### src/rtl/dmem_dump_streamer.sv
// Streams NUM_WORDS data-memory words over valid/ready after end_program,
// then holds a modulo-2^32 additive checksum of everything accepted.
module dmem_dump_streamer #(
  parameter int ADDR_WIDTH = 5,
  parameter int DATA_WIDTH = 32,
  parameter int NUM_WORDS  = 32,
  parameter int BASE_ADDR  = 0
) (
  input  logic                  clk,
  input  logic                  reset,
  input  logic                  start,
  output logic                  mem_rd_en,
  output logic [ADDR_WIDTH-1:0] mem_addr,
  input  logic [DATA_WIDTH-1:0] mem_rdata,
  output logic                  out_valid,
  input  logic                  out_ready,
  output logic [DATA_WIDTH-1:0] out_data,
  output logic [ADDR_WIDTH-1:0] out_index,
  output logic                  out_last,
  output logic                  busy,
  output logic                  done,
  output logic [31:0]           checksum
);

  typedef enum logic [2:0] {S_IDLE, S_REQ, S_CAP, S_SEND, S_DONE} state_t;

  localparam logic [ADDR_WIDTH-1:0] LAST_IDX = ADDR_WIDTH'(NUM_WORDS - 1);
  localparam logic [ADDR_WIDTH-1:0] BASE     = ADDR_WIDTH'(BASE_ADDR);

  state_t                state;
  logic [ADDR_WIDTH-1:0] idx;
  logic [31:0]           word32;

  // Checksum accumulates the low 32 bits of each word (zero-extended if narrower).
  if (DATA_WIDTH >= 32) begin : g_wide
    assign word32 = out_data[31:0];
  end else begin : g_narrow
    assign word32 = {{(32 - DATA_WIDTH){1'b0}}, out_data};
  end

  // Strobes are pure decodes of the state register, so reset clears them at once.
  assign mem_rd_en = (state == S_REQ);
  assign mem_addr  = BASE + idx;
  assign busy      = (state == S_REQ) || (state == S_CAP) || (state == S_SEND);
  assign done      = (state == S_DONE);

  // NOTE: all state below uses non-blocking assignments so every register
  // samples pre-edge values, independent of statement order.
  always_ff @(posedge clk or negedge reset) begin
    if (!reset) begin
      state     <= S_IDLE;
      idx       <= '0;
      checksum  <= '0;
      out_data  <= '0;
      out_index <= '0;
      out_valid <= 1'b0;
      out_last  <= 1'b0;
    end else begin
      case (state)
        S_IDLE, S_DONE: begin
          if (start) begin
            idx      <= '0;
            checksum <= '0;
            state    <= S_REQ;
          end
        end
        S_REQ: state <= S_CAP;
        S_CAP: begin
          out_data  <= mem_rdata;
          out_index <= idx;
          out_last  <= (idx == LAST_IDX);
          out_valid <= 1'b1;
          state     <= S_SEND;
        end
        S_SEND: begin
          // Word is held here under backpressure; memory is not re-read.
          if (out_ready) begin
            checksum  <= checksum + word32;
            out_valid <= 1'b0;
            if (out_last) begin
              state <= S_DONE;
            end else begin
              idx   <= idx + ADDR_WIDTH'(1);
              state <= S_REQ;
            end
          end
        end
        default: state <= S_IDLE;
      endcase
    end
  end

endmodule
### config.mk
export PLATFORM = asap7
export DESIGN_NAME = dmem_dump_streamer
export DESIGN_NICKNAME = d
export VERILOG_FILES = /design/src/rtl/dmem_dump_streamer.sv
export SDC_FILE = /design/constraint.sdc
export NUM_CORES = 1
export LEC_CHECK = 0
export BUFFER_PORTS_ARGS = -buffer_cell BUFx2_ASAP7_75t_R
export CAP_MARGIN = 10
export CORE_UTILIZATION = 35
export CORNER = TC
export CTS_CLUSTER_DIAMETER = 8
export CTS_CLUSTER_SIZE = 24
export DETAILED_ROUTE_END_ITERATION = 12
export GPL_TIMING_DRIVEN = 0
export HOLD_SLACK_MARGIN = 2.0
export PLACE_DENSITY_LB_ADDON = 0.15
export SLEW_MARGIN = 20
export SYNTH_ARGS = -nofsm -noshare
export SYNTH_HDL_FRONTEND = slang
export SYNTH_SLANG_ARGS = --single-unit
### constraint.sdc
# times in ps, capacitances in fF
create_clock -name clk -period 370 [get_ports clk]
set_input_delay 74 -clock clk [delete_from_list [all_inputs] [get_ports clk]]
set_output_delay 74 -clock clk [all_outputs]
set_load 0.5 [all_outputs]
==> metrics.md, run 1 <==
| Metric | Value |
|---|---|
| Outcome | finished, violations left |
| Violated checks | negative setup slack |
| Final nets | 934 |
| Worst-margin pin slew | 110.0 ps |
| Clock root cell | BUFx4 |
| Final Hold Viols | 0 |
| Drt wl/cell | 2.112 um |
| IO Port Bufs | 114 |
| Mapped Cells | 665 |
| Total power | 2.449 mW |
| Highest net fanout along the worst path | 2 |
| Synth area leaders | DFFASRHQNx1 (34%), AO21x1 (7.0%), AND2x2 (5.4%) |
| DRT Pass-1 Iters | 3 |
| Clk sinks | 79 |
| Setup ws final | -39.35 ps |
| Die outline area | 317.3 um^2 |
| XOR/XNOR share of the synthesized area | 0.1054 |
| Dpl hpwl | 1663 um |
| CTS Buf Count | 9 |
| Share of synthesized registers carrying an async set or reset | 1.000 |
| Arr. time, crit path | 459 ps |
| Initial core utilization | 0.3545 |
| Peak VDD IR | 6.990 mV |
| Startpoint types | flip-flop |
| Worst slew margin | 0.6563 |
| Vias per cell | 6.734 |
| Worst setup path startpoint | checksum[1] |
| PD cells | 22770 nW/um^2 |
| Global route overflow | 0 |
| Share of the synthesized area in the top cell type | 0.3422 |
| YS warnings | 1 |
| Post-synthesis adder-cell area fraction | 0.03831 |
| CTS H-tree depth | 3 |
| Max Cap Viol | 0 |
| Clk buf depth | 2 |
| Avg Inst Size Synth | 0.1316 um^2 |
| Min cycle time layout | 409.4 ps |
| Fill count | 1400 |
| Crit end category | flip-flop |
| Final Cycle Share | 1.106 |
| Clock Latency Late Sink | 68 ps |
| Share of layout cells above drive strength 1 | 0.4401 |
| Fin. max-slew vios | 0 |
| Io pins | 115 |
| Critical R2R Launch | checksum[1] |
| Synth Register Bits | 79 |
| Worst hold slack | 9.149 ps |
| RSZ-0062 raised after global routing | yes |
| Worst Skew | 5.401 ps |
| CP required | 419 ps |
| TritonCTS clock tree | done |
| GRT Total Usage | 0.08201 |
| Layout Utilization | 0.4355 |
| Via count | 6855 |
| RD Place Congestion | 0.5864 |
| LEAKAGE | 78.52 nW |
| Path depth of the worst reg2reg path | 11 |
| Die H | 17.81 um |
| Endpoints failing setup | 17 |
| Layout area overhead | 22.87% |
| 1st-iter DRT viols | 138 |
| Setup TNS | -275.3 ps |
| Post-Syn Area | 87.52 um^2 |
| Reg2reg end | checksum[26] |
| Setup CP Type | reg2reg |
| Largest net degree at the start of global routing | 31 |
| Compound-gate portion of the synthesized area | 0.2444 |
| Total wire length | 2150 um |
| # hold bufs at CTS | 0 |
| Global-route wire length before repair | 3299 um |
| Post-route ant nets | 0 |
| # diodes | 0 |
| Simple-gate share of the synthesized area | 0.1962 |
| Clock transition at path regs | 29 ps |
| Worst min-delay path category | in2async |
| Area leader, netlist | DFFASRHQNx1 |
| Flop-to-flop setup slack | -39 ps |
| Most used DFF post-synth | DFFASRHQNx1 |
| Sequential share of the synthesized area | 0.3422 |
| Die Width | 17.81 um |
| Core region area | 246.9 um^2 |
| Yosys cell types | 39 |
| Vias in the first global route | 6140 |
| Row cnt | 58 |
| Largest family of logic cells by synthesized area | compound AO/OA/AOI/OAI gates |
| Fmax | 2443 MHz |
| DRC | 0 |
[critical path: stages, from the launching register on]
cell and delay [ps]:
DFFASRHQNx1 72, INVx2 18, FAx1 28, MAJx2 36, OA211x2 34, OR4x1 42, AOI211x1 22, AO221x1 43
AO21x2 27, XNOR2x1 24, AO21x1 22, OA21x2 20
[area by class of cell]
type / instances / area (um^2) / area share
Tap cell: 116 / 3.383 / 0.03145
Sequential cell: 79 / 29.95 / 0.2785
Tie cell: 79 / 3.455 / 0.03213
Clock buffer: 11 / 1.166 / 0.01085
Timing Repair Buffer: 143 / 11.33 / 0.1053
Buffer: 33 / 2.624 / 0.02440
Inverter: 86 / 3.791 / 0.03525
Clock inverter: 5 / 0.6998 / 0.006508
Multi-Input combinational cell: 466 / 51.15 / 0.4756
[synth_stat cells, types with 5 or more instances]
cell and number:
INVx1 86, DFFASRHQNx1 79, AO21x1 70, AND2x2 54, NAND2x1 48, OAI21x1 28
XOR2x2 28, BUFx2 26, OR2x2 25, MAJx2 24, OA21x2 23, XNOR2x2 23
AND3x1 22, AOI21x1 21, NOR2x1 18, OA211x2 12, AND4x1 10, OR3x1 9
OAI22x1 8, AO32x1 7, XNOR2x1 6, AO221x1 5, BUFx3 5, OA31x2 5
[stage by stage]
step,std cells,instance area (um^2),setup slack [ps]
after floorplan,743,90.95,-18.51
after global placement,973,102.6,-50.99
after detailed placement,975,103.3,-50.98
after CTS,1010,106.8,-44.36
after global routing,1018,107.5,-52.27
final,1018,107.5,-39.35
[what timing repair did]
| item | CTS | global route |
|---|---|---|
| pin swaps | 29 | 16 |
| endpoints found under the setup margin | 17 | 20 |
| resized for setup | 1 | 0 |
| setup buffers | 19 | 8 |
| endpoints found under the hold margin | 0 | 0 |
[kinds of logic (layout without fill, tap and decap cells)]
group                      after synthesis  in the layout
buffers and inverters                  119            278
AOI/OAI and AO/OA                      192            192
other                                    1             79
DFF                                     79             79
and+or+nand+nor                        192            192
xor gates and xnor gates                57             57
adders and majority gates               25             25
[registers in the layout (all words and copies together) (netlist names)]
signal	count
checksum	32
idx	5
out_valid	1
out_data	32
out_index	5
out_last	1
state	3
[cell usage in the layout (no fill, tap or decap), drive strengths merged]
master	n
AOI211	3
OR2	25
OR5	1
AO31	1
AO211	1
XNOR2	29
OAI22	8
AO22	1
AOI21	21
AND2	54
NAND3	1
MAJ	24
OA22	2
NOR3	1
AND4	10
BUF	187
OR4	2
CKINVDC	1
NAND2	48
OAI21	28
AO221	5
OA211	12
OR3	9
TIEHI	79
AND3	22
FA	1
AO32	7
DFFASRHQN	79
AO21	74
NOR2	18
XOR2	28
OA21	23
OA222	1
OA31	5
INV	90
AND5	1
[per-layer routing]
metal  GRT usage  share of wire  vias up  routed length [um]
M7             0              0        -                   0
M6             0              0        0                   0
M5       0.01491          0.022        0                  47
M4       0.02725          0.070       69                 151
M3        0.1645           0.49      332                1049
M2        0.1934           0.42     3863                 902
M1             -              -     2591                   -
[where the power goes]
group	switching, mW	internal [mW]
Clock	0.100	0.0635
Sequential	0.133	0.416
Combinational	0.853	0.883
[worst max-delay path by stage]
stage,slack (ps),endpoint,cells past startpoint
finish,-39,checksum[26],11
global route,-52,checksum[26],11
global placement,-51,checksum[26],11
floorplan,-19,checksum[26],11
CTS,-44,checksum[26],11
detailed placement,-51,checksum[26],11
Note: power is estimated with default switching activity, not from simulation.
==> run 2: changes to the inputs <==
--- a/config.mk
+++ b/config.mk
@@ -7,8 +7,11 @@
 export LEC_CHECK = 0
 export BUFFER_PORTS_ARGS = -buffer_cell BUFx2_ASAP7_75t_R
 export CAP_MARGIN = 10
-export CORE_UTILIZATION = 35
+export CELL_PAD_IN_SITES_DETAIL_PLACEMENT = 1
+export CELL_PAD_IN_SITES_GLOBAL_PLACEMENT = 1
+export CORE_UTILIZATION = 41
 export CORNER = TC
+export CTS_BUF_LIST = BUFx16f_ASAP7_75t_R
 export CTS_CLUSTER_DIAMETER = 8
 export CTS_CLUSTER_SIZE = 24
 export DETAILED_ROUTE_END_ITERATION = 12
==> metrics.md, run 2 (same netlist as run 1, synthesis figures left out) <==
| Metric | Value |
|---|---|
| Worst min-delay path category | in2async |
| Final Hold Viols | 0 (unchanged) |
| Area post-placement | 103.0 um^2 (-0.28%) |
| Crit end category | flip-flop |
| Io pins | 115 (unchanged) |
| Drt wl/cell | 2.244 um (+6.2%) |
| Max Cap Viol | 0 (unchanged) |
| Fill count | 1519 (+8.5%) |
| Endpoints failing setup | 19 (+2) |
| Leading registers by flop count | checksum x32, out_data x32 |
| Arr. time, crit path | 437 ps (-22 ps) |
| Global route overflow | 0 (unchanged) |
| Layout area overhead | 23.99% |
| GRT Total Usage | 0.09918 (+0.01717) |
| Setup CP Type | reg2reg |
| PD cells | 23790 nW/um^2 (+4.5%) |
| Final Cycle Share | 1.103 (-0.003770) |
| Worst slew margin | 0.6807 (+0.02441) |
| Initial core utilization | 0.4195 (+0.06504) |
| Clk sinks | 79 (unchanged) |
| Total power | 2.582 mW (+5.4%) |
| Peak VDD IR | 5.321 mV (-24%) |
| Total wire length | 2246 um (+4.5%) |
| Share of layout cells above drive strength 1 | 0.4358 (-0.004379) |
| Fin area | 108.5 um^2 (+0.91%) |
| Setup TNS | -393.2 ps (-117.9 ps) |
| Worst Skew | 4.994 ps (-0.4075 ps) |
| Largest stage delay, worst path | 66 ps (-6 ps) |
| Startpoint types | flip-flop |
| IO Port Bufs | 114 (unchanged) |
| CP required | 399 ps (-20 ps) |
| TritonCTS clock tree | done |
| Die outline area | 275.9 um^2 (-13%) |
| Die Width | 16.61 um (-6.8%) |
| Violated checks | negative setup slack |
| # hold bufs at CTS | 0 (unchanged) |
| Min cycle time layout | 408.0 ps (-1.395 ps) |
| RSZ-0062 raised after global routing | yes |
| Setup ws final | -37.96 ps (+1.395 ps) |
| Fmax | 2451 MHz (+0.34%) |
| Global-route wire length before repair | 3540 um (+7.3%) |
| Core region area | 208.6 um^2 (-16%) |
| Post-route ant nets | 0 (unchanged) |
| Die H | 16.61 um (-6.8%) |
| LEAKAGE | 81.17 nW (+3.4%) |
| Worst-margin pin slew | 102.2 ps (-7.812 ps) |
| Via count | 6912 (+0.83%) |
| Outcome | finished, violations left |
| Most frequent cells in the layout | BUFx2 (139), INVx1 (84), DFFASRHQNx1 (79), TIEHIx1 (79), AO21x1 (70) |
| Final nets | 927 (-0.75%) |
| Vias per cell | 6.905 (+2.5%) |
| Clock transition at path regs | 12 ps (-17 ps) |
| Clk buf depth | 2 (unchanged) |
| Largest net degree at the start of global routing | 30 (-3.2%) |
| Critical R2R Launch | out_data[1] |
| Slowest CP cell | DFFASRHQNx1 |
| DRC | 0 (unchanged) |
| Vias in the first global route | 6733 (+9.7%) |
| Clock root cell | BUFx16f |
| CTS Buf Count | 9 (unchanged) |
| DRT Pass-1 Iters | 4 (+1) |
| Clock Latency Late Sink | 49 ps (-18 ps) |
| Critical-path cell list | INVx2 -> FAx1 -> MAJx2 -> OA211x2 -> OR4x1 -> AOI211x1 -> AO221x1 -> AO21x2 -> XNOR2x1 -> AO21x1 -> OA21x2 |
| Most common cell after layout, fill and taps aside | BUFx2 |
| Top cell family by delay on the critical path | compound AO/OA/AOI/OAI gates |
| Fin. max-slew vios | 0 (unchanged) |
| Worst setup path startpoint | out_data[1] |
| CTS H-tree depth | 3 (unchanged) |
| Dpl hpwl | 1729 um (+4.0%) |
| RD Place Congestion | 0.5632 (-4.0%) |
| # diodes | 0 (unchanged) |
| Row cnt | 53 (-8.6%) |
| Highest net fanout along the worst path | 3 (+1) |
| 1st-iter DRT viols | 146 (+5.8%) |
| Worst Path Buf+Inv | 1 (unchanged) |
-- run 2: cell count changes in the layout (fill, tap and decap cells not counted), sizes merged --
| cell | before | now |
|---|---|---|
| BUF | 187 | 178 |
| INV | 90 | 92 |
-- run 2: metal layers --
layer	wire length, um	global-route usage
M3	1136	0.2086
M5	73	0.02942
M7	0	0
M6	0	0
M4	153	0.02096
M2	883	0.2230
-- run 2: final timing paths --
| kind | endpoint | slack [ps] | depth (start not counted) |
|---|---|---|---|
| max | checksum[26] | -38 | 11 |
| min | checksum[16] | 32 | 1 |
| max reg2reg | checksum[26] | -38 | 11 |
| min reg2reg | checksum[22] | 68 | 1 |
| max in group asynchronous | state[2] | 231 | 3 |
| min in group clk | out_valid | 54 | 3 |
-- run 2: final cells by class --
| class | instances | area [um^2] | area share |
|---|---|---|---|
| clock buffer | 9 | 2.887 | 0.02660 |
| sequential | 79 | 29.95 | 0.2760 |
| multi-input combinational | 466 | 51.15 | 0.4713 |
| inverter | 86 | 3.791 | 0.03493 |
| buffer | 33 | 2.624 | 0.02418 |
| tie | 79 | 3.455 | 0.03184 |
| clock inverter | 7 | 0.8019 | 0.007389 |
| timing repair buffer | 136 | 10.77 | 0.09929 |
| tap | 106 | 3.091 | 0.02848 |
-- run 2: worst register-to-register path: stages, from the launching register on --
cell,delay (ps)
DFFASRHQNx1,66
INVx2,19
FAx1,28
MAJx2,37
OA211x2,35
OR4x1,44
AOI211x1,24
AO221x1,40
AO21x2,27
XNOR2x1,24
AO21x1,23
OA21x2,21
-- run 2: through the flow --
stage | setup WS, ps | instances | util | hold WS [ps]
2_1_floorplan | -18.51 | 743 | - | 52.84
3_3_place_gp | -49.00 | 963 | 0.4906 | 66.69
3_5_place_dp | -51.45 | 965 | 0.4937 | 67.62
4_1_cts | -39.90 | 995 | 0.5176 | 33.32
5_1_grt | -49.62 | 1001 | 0.5201 | 33.39
6_report | -37.96 | 1001 | 0.5201 | 32.43
-- run 2: report_power, final --
group | internal (mW) | switching, mW | leakage, nW
Sequential | 0.420 | 0.139 | 13.4
Combinational | 0.870 | 0.857 | 62.5
Clock | 0.176 | 0.121 | 5.27
Total | 1.46 | 1.12 | 81.2
-- run 2: timing repair --
item / in CTS / in global routing
gates resized for setup: 1 / 0
setup buffers: 14 / 8
pin swaps: 23 / 23
endpoints found under the setup margin: 16 / 20
